<file path="config.mk">
export PLATFORM = asap7
export DESIGN_NAME = fetch_stage
export DESIGN_NICKNAME = d
export VERILOG_FILES = /design/src/rtl/fetch_stage.sv
export SDC_FILE = /design/constraint.sdc
export NUM_CORES = 1
export LEC_CHECK = 0
export ABC_AREA = 1
export BUFFER_PORTS_ARGS = -buffer_cell BUFx2_ASAP7_75t_R
export CORE_ASPECT_RATIO = 1.75
export CORE_MARGIN = 1
export CORE_UTILIZATION = 41
export CORNER = BC
export CTS_BUF_LIST = BUFx16f_ASAP7_75t_R
export DETAILED_ROUTE_END_ITERATION = 6
export GPL_TIMING_DRIVEN = 0
export PLACE_DENSITY = 0.65
export SLEW_MARGIN = 40
export SYNTH_ARGS = -nofsm -noshare
export SYNTH_HDL_FRONTEND = slang
export SYNTH_SLANG_ARGS = --single-unit
export TNS_END_PERCENT = 5
</file>
<file path="constraint.sdc">
# times in ps, capacitances in fF
create_clock -name clk -period 220 [get_ports clk]
set_clock_uncertainty 20 [all_clocks]
set_input_delay 44 -clock clk [delete_from_list [all_inputs] [get_ports clk]]
set_output_delay 44 -clock clk [all_outputs]
set_load 1 [all_outputs]
</file>
<file path="src/rtl/fetch_stage.sv">
// fetch_stage: PC/instruction-fetch front end with valid/ready output register, redirect flush and halt
module fetch_stage #(
  parameter logic [15:0] RESET_PC    = 16'h0000,
  parameter logic [15:0] PC_STEP     = 16'd2,
  parameter logic [3:0]  HALT_OPCODE = 4'hF
) (
  input  logic        clk,
  input  logic        reset,
  output logic [15:0] imem_addr,
  input  logic [15:0] imem_data,
  input  logic        redirect_valid,
  input  logic [15:0] redirect_pc,
  output logic        out_valid,
  input  logic        out_ready,
  output logic [15:0] out_instruction,
  output logic [15:0] out_pc,
  output logic        halted,
  output logic [15:0] fetch_count
);
  typedef enum logic {FETCH, HALTED} state_t;
  state_t state, state_next;
  logic [15:0] pc;
  logic capture;
  assign imem_addr = pc;
  assign halted = state == HALTED;
  assign capture = state == FETCH && !redirect_valid && (!out_valid || out_ready);
  always_comb begin
    state_next = state;
    state_next = redirect_valid ? FETCH
               : (capture && imem_data[15:12] == HALT_OPCODE) ? HALTED : state;
  end
  always_ff @(posedge clk or posedge reset) begin
    if (reset) begin
      state           <= FETCH;
      pc              <= RESET_PC;
      out_valid       <= 1'b0;
      out_instruction <= '0;
      out_pc          <= '0;
      fetch_count     <= '0;
    end else begin
      state <= state_next;
      if (redirect_valid) begin
        pc        <= {redirect_pc[15:1], 1'b0};
        out_valid <= 1'b0;
      end else if (capture) begin
        out_instruction <= imem_data;
        out_pc          <= pc;
        out_valid       <= 1'b1;
        pc              <= pc + PC_STEP;
        if (fetch_count != 16'hFFFF) fetch_count <= fetch_count + 16'd1;
      end else if (out_ready) begin
        out_valid <= 1'b0;
      end
    end
  end
endmodule
</file>
---- Word level (Yosys, flattened, before mapping) ----
Index checks and enable logic that the tools add are counted.
storage, ports and cells
  flip-flop bits (word level) ............. 66
  output and inout port bits .............. 66
operators by class
  $add $sub $neg .......................... 2
  equal/unequal tests ..................... 2
  mux-type cells .......................... 7
  bitwise logic cells ..................... 2
  reductions and logical operators ........ 11
operators by type and width
  kind                   number
  $mux 16                2
  $add 16x1->16 const B  1
  $add 16x2->16 const B  1
  $ne 16x16->1 const B   1
  $mux 1                 5
  $eq 4x4->1 const B     1
  $reduce_bool 2->1      2
  $logic_and 1x1->1      3
  $reduce_and 3->1       1
  $reduce_bool 3->1      1
  $logic_not 1->1        2
  $not 1->1              2
  $reduce_and 2->1       1
  $logic_or 1x1->1       1

---- Longest topological paths before layout ----
Gate-level depths: netlist of the first run.
  depth after elaboration ................. 6
  mapped depth ............................ 8
  gate-level depth less buffers ........... 8

---- Worst setup path after synthesis of the first run ----
Ideal clock, no wire load.
  path type ............................... register -> register
  from .................................... register fetch_count[8]
  to ...................................... register fetch_count[10]
  library setup time ...................... 15.0 ps
  arrival ................................. 177.1 ps
  data required time ...................... 185.0 ps
  slack ................................... 7.9 ps
  cell stages (with the launch flop) ...... 8
  path buffers ............................ 0
  path through ............................ DFFASRHQNx1 -> NOR2x1 -> AND2x2 -> INVx1 -> NOR2x1 -> AOI21x1 -> OAI21x1 -> NAND2x1
on the way
  cells in the longest elaborated chain, start to end .. 2
  elaborated cells on any way between the ends .. 3
RTL lines
  item                                                   RTL line  RTL
  start: declaration                                     18        output logic [15:0] fetch_count
  start signal: assignment                               50        if (fetch_count != 16'hFFFF) fetch_count <= fetch_count + 16'd1;
  branches (longest 2 deep; another with $add 16x1->16)  n/a
Several ways; the timed one is not identified.
A chain may end at the register's enable or synchronous reset.

---- Final worst setup path of the first run ----
  from .................................... register fetch_count[1]
  to ...................................... register fetch_count[8]
The elaborated chain is that of the path after synthesis.

==> key figures, run 1 <==
Timing
  – Fmax: approximately 4.7 GHz
  – Final setup viols: 0
  – Final hold violations: 0
  – Slew Limit Fails: 0
  – Fin crit period: approximately 210 ps
  – Slew @ Worst Pin: approximately 54 ps
  – RSZ-0062 raised after global routing: no
  – Period utilization: between 90 and 100%
  – Final setup margin: 5.972 ps
  – Fin Hold WS: 0.8839 ps
  – Relative max-transition margin: between 80 and 90%

Clock tree
  – CTS tree: built
  – Worst-path clk slew: between 8 and 9 ps
  – CTS Sinks: between 60 and 70
  – CTS Buffer Depth: 2
  – Worst skew pair latency: 38 ps
  – Total number of H-tree levels: 3
  – Total CTS buffers: 9
  – Clock Tree Root: BUFx16f

Synth
  – Asr flop ratio synth: 100.0%
  – Syn Area/Cell: 0.1371 sq um
  – Post-Syn Instances: 384
  – Most common cell in the netlist: INVx1
  – Post-synthesis sequential area ratio: a little under half
  – Simple-gate share of the synthesized area: a little under a quarter
  – Share of the synthesized area in the top cell type: between 40% and 50%
  – Post-Syn Area: between 50 and 60 sq um
  – Cell taking the most area after synthesis: DFFASRHQNx1
  – Largest family of logic cells by synthesized area: simple AND/OR/NAND/NOR gates
  – Synth top area cells: DFFASRHQNx1 (46%), NOR2x1 (7.8%), AO21x1 (6.3%)
  – Post-synthesis xor/xnor area fraction: roughly 4.3%
  – Top cells by instance count after synthesis: INVx1 (73), DFFASRHQNx1 (64), NOR2x1 (47)
  – Number of synthesized register bits: 64
  – Top FF cell, synth: DFFASRHQNx1
  – Adder-cell area share of the yosys netlist: 0%
  – Post-synth cell types: 31
  – Post-synthesis compound-gate area fraction: ~17%
  – Yosys warning total: 1

Pwr
  – LEAKAGE: roughly 35 nW
  – Worst vdd ir: 0.007452 V
  – Pwr/cell area: between 20000 and 25000 nW/um^2

Drt
  – Vias per cell: 5.628
  – Drt first pass iters: 4
  – DRC Markers: 0
  – Vias post-DR: 3883
  – WL final: roughly 1200 um
  – Wirelength per Cell: between 1.5 and 2 um
  – DRT antenna net count: 0
  – Iter 0 DRT Violations: 63

Critical path
  – Setup slack, reg-to-reg: 6 ps
  – Kind of critical path: reg2reg
  – Critical Path RT: approximately 220 ps
  – Critical path launch point type: register
  – Crit path arrival time: approximately 220 ps
  – Critical path peak fanout: 9
  – CP endpoint kind: register

Floorplanning
  – Die area: ~180 sq um
  – Die Y: between 15 and 20 um
  – Ports: between 100 and 150
  – Std cell rows: 55
  – Starting Density: between 40% and 50%
  – Core Region: 126.7 sq um
  – Horiz. Die Dim: ~11 um

Run
  – Max cap viols: 0

Placed design
  – IO Port Bufs: 97
  – Dpl cells: 658
  – Worst slack, placed: -10.29 ps
  – DP HPWL: around 900 um
  – Area after DPL: around 66 sq um
  – GP Congestion: 0.5618

Worst hold path
  – HP Class: in2reg

Global route
  – Largest net degree at the start of global routing: 21
  – Vias in the first global route: ~3900
  – Gr usage total: around 8.2%
  – First-pass GRT wire length: between 1500 and 2000 um
  – GR Overflow Total: 0

Final layout
  – Fraction of layout instances using a drive strength above 1: between 30% and 40%
  – Layout Nets: 611
  – Ant diodes: 0
  – Layout area overhead: 35.20%
  – Final instance area: slightly above 70 sq um
  – Final non-filler cell total: between 600 and 700

Run status
  – Status: finished, final reports clean
==> layout make-up <==
cell class	count	area (sq um)
fill	725	55.52
sequential	64	24.26
tap	110	3.208
timing repair buffer	116	9.171
buffer	14	1.196
clock buffer	9	2.887
tie	66	2.887
inverter	78	3.572
multi-input combinational	226	23.62
clock inverter	7	0.3791
==> power by group <==
| group | total, mW | switching, mW | internal, mW |
|---|---|---|---|
| Clock | 0.582 | 0.203 | 0.379 |
| Sequential | 0.546 | 0.0732 | 0.473 |
| Combinational | 0.514 | 0.265 | 0.249 |
| Total | 1.64 | 0.541 | 1.10 |
==> final timing paths <==
| kind | cells past startpoint | end | from |
|---|---|---|---|
| setup / recovery | 7 | fetch_count[8] | fetch_count[1] |
| hold / removal | 3 | imem_addr[6] | redirect_pc[6] |
| setup reg to reg | 7 | fetch_count[8] | fetch_count[1] |
| hold reg to reg | 1 | out_pc[1] | out_pc[1] |
| max in group asynchronous | 5 | imem_addr[5] | reset |
| min in group asynchronous | 3 | out_instruction[9] | reset |
==> sequential cells by signal, indices dropped and copies added (netlist names) <==
register         flops
out_instruction     16
fetch_count         16
imem_addr           15
out_pc              15
out_valid            1
halted               1
==> layout by cell type, fill, tap and decap left out, types with 3 or more instances in the layout <==
cell / n
INVx2: 9
AND4x1: 3
AOI22x1: 10
BUFx2: 111
NOR2x2: 4
NAND2x2: 6
NAND2x1: 34
NAND3x1: 4
NOR2x1: 47
OAI21x1: 19
OA21x2: 5
AO21x1: 38
DFFASRHQNx1: 64
AND3x1: 20
INVx1: 73
BUFx16f: 9
TIEHIx1: 64
AOI21x1: 8
XOR2x1: 3
BUFx3: 12
XOR2x2: 10
AND2x2: 7
==> critical path, stage by stage (launching register included) <==
cell and delay [ps]:
DFFASRHQNx1 49, NOR2x2 20, NAND2x2 18, NOR2x2 23
NAND2x2 20, NOR2x2 15, NAND2x2 12, OA21x2 18
==> cell families (layout without fill, tap and decap cells) <==
| family | after synthesis | count (layout) |
|---|---|---|
| xor+xnor | 14 | 14 |
| buf+inv | 92 | 224 |
| other cells | 2 | 66 |
| flops | 64 | 64 |
| compound gates | 83 | 83 |
| simple gates | 129 | 129 |
==> repair_timing <==
item / in CTS / in global routing
hold buffers: 1 / 3
endpoints found under the setup margin: 19 / 13
endpoints found under the hold margin: 12 / 3
setup buffers: 7 / 5
resized for setup: 0 / 2
pin swaps: 3 / 1
==> metal layers <==
layer  global-route usage, %  vias up  wire [um]
M3                     17.78      191        612
M5                     3.398        0         66
M7                         0        -          0
M4                     2.567       70         78
M1                         -     1504          -
M6                         0        0          0
M2                     16.05     2118        392
==> stage by stage <==
stage / TNS [ps] / utilization (%) / power [mW]
4_1_cts: -0.4219 / 55.60 / 1.640
5_1_grt: 0 / 56.18 / 1.694
3_5_place_dp: -82.80 / 52.44 / 1.041
6_report: 0 / 56.18 / 1.642
3_3_place_gp: -215.1 / 51.88 / 1.034
2_1_floorplan: 0 / - / 0.8922
Power figures use the tool's default switching activity.
==> inputs of run 2 (changes only) <==
--- a/config.mk
+++ b/config.mk
@@ -8,12 +8,13 @@
 export ABC_AREA = 1
 export BUFFER_PORTS_ARGS = -buffer_cell BUFx2_ASAP7_75t_R
 export CORE_ASPECT_RATIO = 1.75
-export CORE_MARGIN = 1
 export CORE_UTILIZATION = 41
 export CORNER = BC
 export CTS_BUF_LIST = BUFx16f_ASAP7_75t_R
 export DETAILED_ROUTE_END_ITERATION = 6
 export GPL_TIMING_DRIVEN = 0
+export HOLD_SLACK_MARGIN = 8.0
+export MAX_ROUTING_LAYER = M5
 export PLACE_DENSITY = 0.65
 export SLEW_MARGIN = 40
 export SYNTH_ARGS = -nofsm -noshare
==> key figures, run 2 (synthesized netlist as in run 1, its figures left out) <==
Clock tree
  – Total number of H-tree levels: 3 (unchanged)
  – Worst-path clk slew: 8 ps (was 9 ps)
  – Worst skew pair latency: 37 ps (was 38 ps)
  – CTS tree: built (unchanged)
  – CTS Buffer Depth: 2 (unchanged)
  – CTS Sinks: 64 (unchanged)
  – Total CTS buffers: 9 (unchanged)
  – Clock Tree Root: BUFx16f (unchanged)

Placed design
  – GP Congestion: 0.6016 (was 0.5618)
  – Dpl cells: 658 (unchanged)
  – Area after DPL: 66.44 sq um (unchanged)
  – DP HPWL: 915.9 um (unchanged)
  – IO Port Bufs: 97 (unchanged)

Drt
  – Vias per cell: 5.593 (was 5.628)
  – Drt first pass iters: 4 (unchanged)
  – DRC Markers: 0 (unchanged)
  – Vias post-DR: 3943 (was 3883)
  – Iter 0 DRT Violations: 74 (was 63)
  – DRT antenna net count: 0 (unchanged)
  – Wirelength per Cell: 1.633 um (was 1.668 um)
  – WL final: 1151 um (unchanged)

Timing
  – Final hold violations: 0 (unchanged)
  – Final setup viols: 0 (unchanged)
  – RSZ-0062 raised after global routing: no (unchanged)
  – Slew Limit Fails: 0 (unchanged)
  – Relative max-transition margin: 83.11% (was 83.18%)
  – Slew @ Worst Pin: 54.05 ps (was 53.84 ps)
  – Period utilization: 97.33% (was 97.29%)
  – Fmax: 4.670 GHz (was 4.672 GHz)
  – Fin crit period: 214.1 ps (was 214.0 ps)

Floorplanning
  – Horiz. Die Dim: 10.57 um (unchanged)
  – Std cell rows: 55 (unchanged)
  – Starting Density: 41.55% (unchanged)
  – Core Region: 126.7 sq um (unchanged)
  – Die Y: 16.99 um (unchanged)
  – Die area: 179.5 sq um (unchanged)
  – Ports: 102 (unchanged)

Final layout
  – Layout Nets: 626 (was 611)
  – Commonest non-fill, non-tap cell in the layout: BUFx2 (unchanged)
  – Final non-filler cell total: 705 (was 690)
  – Ant diodes: 0 (unchanged)
  – Util after Layout: 57.04% (was 56.18%)
  – Final instance area: 72.27 sq um (was 71.18 sq um)
  – Most frequent cells in the layout: BUFx2 (126), INVx1 (73), DFFASRHQNx1 (64), TIEHIx1 (64), NOR2x1 (47) (was BUFx2 (111), INVx1 (73), DFFASRHQNx1 (64), TIEHIx1 (64), NOR2x1 (47))
  – Top flop regs: fetch_count x16, out_instruction x16 (unchanged)
  – Fraction of layout instances using a drive strength above 1: 33.61% (was 31.90%)
  – Layout area overhead: 37.28% (was 35.20%)

Critical path
  – Critical Path RT: 222 ps (about the same)
  – CP endpoint kind: register (unchanged)
  – Kind of critical path: reg2reg (unchanged)
  – Critical path launch point type: register (unchanged)
  – Critical path peak fanout: 9 (unchanged)
  – Crit path arrival time: 216 ps (about the same)

Run status
  – Status: finished, final reports clean (unchanged)

Pwr
  – Worst vdd ir: 0.006875 V (was 0.007452 V)
  – Total chip power: 1.647 mW (was 1.642 mW)
  – LEAKAGE: 35.48 nW (was 34.83 nW)
  – Pwr/cell area: 22790 nW/um^2 (was 23060 nW/um^2)

Worst hold path
  – HP Class: in2reg (unchanged)

Global route
  – First-pass GRT wire length: 1877 um (was 1851 um)
  – GR Overflow Total: 0 (unchanged)
  – Vias in the first global route: 3936 (was 3858)
  – Gr usage total: 10.73% (was 8.183%)
  – Largest net degree at the start of global routing: 21 (unchanged)

Run
  – Max cap viols: 0 (unchanged)
## run 2: cell type report
type	instances	area [sq um]
fill	720	54.43
clock inverter	7	0.3791
multi-input combinational	226	23.62
timing repair buffer	131	10.26
tie	66	2.887
inverter	78	3.572
buffer	14	1.196
clock buffer	9	2.887
sequential	64	24.26
tap	110	3.208
## run 2: final timing paths
kind                       slack (ps)  cells past startpoint            endpoint           start
setup / recovery                    6                      7      fetch_count[8]  fetch_count[1]
hold / removal                      8                      3       imem_addr[15]  redirect_valid
setup reg to reg                    6                      7      fetch_count[8]  fetch_count[1]
hold reg to reg                    18                      1           out_pc[1]       out_pc[1]
max in group asynchronous          85                      6        imem_addr[5]           reset
min in group asynchronous          20                      4  out_instruction[9]           reset
## run 2: critical path, cell delays in order, from the launching register on
cell         delay (ps)
DFFASRHQNx1          49
NOR2x2               20
NAND2x2              18
NOR2x2               23
NAND2x2              20
NOR2x2               15
NAND2x2              12
OA21x2               18
## run 2: per-stage QoR
stage,worst slack [ps],setup TNS (ps),hold WS [ps]
floorplan,7.914,0,16.99
global placement,-9.132,-219.7,18.34
detailed placement,-10.33,-84.26,18.44
CTS,-0.5106,-0.5106,8.725
global route,0.07370,0,8.200
finish,5.878,0,8.327
## run 2: per-layer routing
layer,vias to the layer above,wire length (um),part of all wire (%),global-route usage (%)
M1,1534,-,-,-
M2,2136,397,34,16.51
M3,196,615,53,18.09
M4,77,70,6.1,1.954
M5,0,67,5.8,3.375
M6,0,0,0,-
M7,-,0,0,-
## run 2: what timing repair did
item                                   4_1_cts  5_1_grt
gates resized for setup                      0        2
pin swaps                                    3        1
gates cloned                                 0        0
setup endpoints to repair                   19       12
setup buffers                                7        5
hold buffers                                15        4
endpoints found under the hold margin       26        4
## run 2: power by group
part	internal [mW]	switching [mW]	leakage, nW
registers	0.473	0.0732	7.38
logic	0.253	0.267	25.0
clock network	0.379	0.203	3.13
total	1.10	0.542	35.5
==> inputs of run 3 (changes only) <==
--- a/config.mk
+++ b/config.mk
@@ -6,7 +6,7 @@
 export NUM_CORES = 1
 export LEC_CHECK = 0
 export ABC_AREA = 1
-export BUFFER_PORTS_ARGS = -buffer_cell BUFx2_ASAP7_75t_R
+export BUFFER_PORTS_ARGS = -buffer_cell BUFx4_ASAP7_75t_R
 export CORE_ASPECT_RATIO = 1.75
 export CORE_UTILIZATION = 41
 export CORNER = BC
==> key figures, run 3 (synthesized netlist as in run 1, its figures left out) <==
Timing
  – Period utilization: 97.68% (was 97.33%)
  – Slew @ Worst Pin: 62.58 ps (was 54.05 ps)
  – Final hold violations: 0 (unchanged)
  – Fin Hold WS: 9.089 ps (was 8.327 ps)
  – Relative max-transition margin: 80.44% (was 83.11%)
  – Final setup viols: 0 (unchanged)
  – Fmax: 4.654 GHz (was 4.670 GHz)
  – RSZ-0062 raised after global routing: no (unchanged)
  – Fin crit period: 214.9 ps (was 214.1 ps)
  – Slew Limit Fails: 0 (unchanged)

Global route
  – Gr usage total: 10.66% (was 10.73%)
  – Largest net degree at the start of global routing: 26 (was 21)
  – Vias in the first global route: 3929 (was 3936)
  – GR Overflow Total: 0 (unchanged)
  – First-pass GRT wire length: 1841 um (was 1877 um)

Pwr
  – Pwr/cell area: 22900 nW/um^2 (was 22790 nW/um^2)
  – LEAKAGE: 38.45 nW (was 35.48 nW)
  – Total chip power: 1.711 mW (was 1.647 mW)
  – Worst vdd ir: 0.007306 V (was 0.006875 V)

Drt
  – Routed M4 length: 61 um (was 70 um)
  – DRC Markers: 0 (unchanged)
  – M2 wire length: 406 um (was 397 um)
  – Iter 0 DRT Violations: 36 (was 74)
  – Vias post-DR: 3872 (was 3943)
  – Routed wire length on M3: 629 um (was 615 um)
  – DRT antenna net count: 0 (unchanged)
  – WL final: 1163 um (was 1151 um)
  – Vias per cell: 5.539 (was 5.593)
  – Drt first pass iters: 3 (was 4)
  – Wirelength per Cell: 1.664 um (was 1.633 um)

Critical path
  – Critical Path RT: 222 ps (about the same)
  – FF-to-FF path depth: 8 (was 7)
  – CP endpoint kind: register (unchanged)
  – Critical path launch point type: register (unchanged)
  – Worst R2R Start: fetch_count[8] (was fetch_count[1])
  – Critical path peak fanout: 8 (was 9)
  – Crit. Startpoint: fetch_count[8] (was fetch_count[1])
  – Crit path arrival time: 217 ps (was 216 ps)
  – Kind of critical path: reg2reg (unchanged)

Final layout
  – Layout area overhead: 41.87% (was 37.28%)
  – Top flop regs: fetch_count x16, out_instruction x16 (unchanged)
  – Layout Nets: 620 (was 626)
  – Most frequent cells in the layout: BUFx4 (97), INVx1 (74), DFFASRHQNx1 (64), TIEHIx1 (64), NOR2x1 (47) (was BUFx2 (126), INVx1 (73), DFFASRHQNx1 (64), TIEHIx1 (64), NOR2x1 (47))
  – Fraction of layout instances using a drive strength above 1: 32.77% (was 33.61%)
  – Commonest non-fill, non-tap cell in the layout: BUFx4 (was BUFx2)
  – Ant diodes: 0 (unchanged)

Placed design
  – DP HPWL: 916.9 um (was 915.9 um)
  – GP Congestion: 0.5991 (was 0.6016)
  – IO Port Bufs: 97 (unchanged)

Clock tree
  – Clock Tree Root: BUFx16f (unchanged)
  – Total CTS buffers: 9 (unchanged)
  – CTS Buffer Depth: 2 (unchanged)
  – CTS tree: built (unchanged)
  – Worst-path clk slew: 8 ps (about the same)
  – CTS Sinks: 64 (unchanged)
  – Total number of H-tree levels: 3 (unchanged)
  – Worst skew pair latency: 38 ps (was 37 ps)

Floorplanning
  – Ports: 102 (unchanged)
  – Die Y: 16.99 um (unchanged)
  – Core Region: 126.7 sq um (unchanged)
  – Starting Density: 41.55% (unchanged)
  – Die area: 179.5 sq um (unchanged)
  – Horiz. Die Dim: 10.57 um (unchanged)
  – Std cell rows: 55 (unchanged)

Run
  – Max cap viols: 0 (unchanged)

Worst hold path
  – HP Class: in2reg (unchanged)
  – Hold path startpoint: redirect_valid (unchanged)
  – Hold Path Depth: 2 (was 3)

Run status
  – Status: finished, final reports clean (unchanged)
run 3: layout make-up:
| cell class | count | area (sq um) |
|---|---|---|
| buffer | 14 | 1.196 |
| clock buffer | 9 | 2.887 |
| clock inverter | 7 | 0.3937 |
| fill | 723 | 52.01 |
| inverter | 78 | 3.572 |
| multi-input combinational | 226 | 23.62 |
| sequential | 64 | 24.26 |
| tap | 110 | 3.208 |
| tie | 66 | 2.887 |
| timing repair buffer | 125 | 12.67 |
run 3: worst paths after layout:
| kind | to | slack [ps] |
|---|---|---|
| hold reg to reg | out_pc[1] | 19 |
| min in group asynchronous | out_instruction[13] | 16 |
| hold / removal | imem_addr[2] | 9 |
| setup reg to reg | fetch_count[3] | 5 |
| setup / recovery | fetch_count[3] | 5 |
| max in group asynchronous | out_pc[12] | 111 |
run 3: layer usage:
metal / track usage (%) / part of all wire [%] / vias up
M1: - / - / 1521
M2: 15.95 / 35 / 2106
M3: 18.17 / 54 / 173
M4: 1.954 / 5.2 / 72
M5: 3.537 / 5.6 / 0
M6: - / 0 / 0
M7: - / 0 / -
run 3: timing repair:
item | in CTS | in global routing
hold endpoints to repair | 27 | 0
setup endpoints to repair | 17 | 14
hold buffers | 14 | 0
pin swaps | 3 | 2
setup buffers | 6 | 6
resized for setup | 0 | 2
run 3: metrics by stage:
stage          utilization [%]  std cells  setup WS [ps]  setup TNS [ps]  cell area [sq um]
2_1_floorplan                -        448          7.914               0              55.45
3_3_place_gp             54.11        655         -12.33          -590.0              68.56
3_5_place_dp             54.63        657         -11.69          -176.4              69.21
4_1_cts                  58.48        693          2.267               0              74.10
5_1_grt                  58.95        699         0.3058               0              74.69
6_report                 58.95        699          5.108               0              74.69
run 3: power by group:
group	internal, mW	switching, mW
Clock	0.380	0.203
Sequential	0.473	0.0728
Combinational	0.315	0.268
run 3: worst max-delay path, stage by stage, from the launching register on:
cell and delay, ps:
DFFASRHQNx1 56, NOR2x1 25, AND2x4 21, INVx1 7, NOR2x1 16, AOI21x1 13, BUFx6f 18, NAND2x1 9
AOI21x1 9
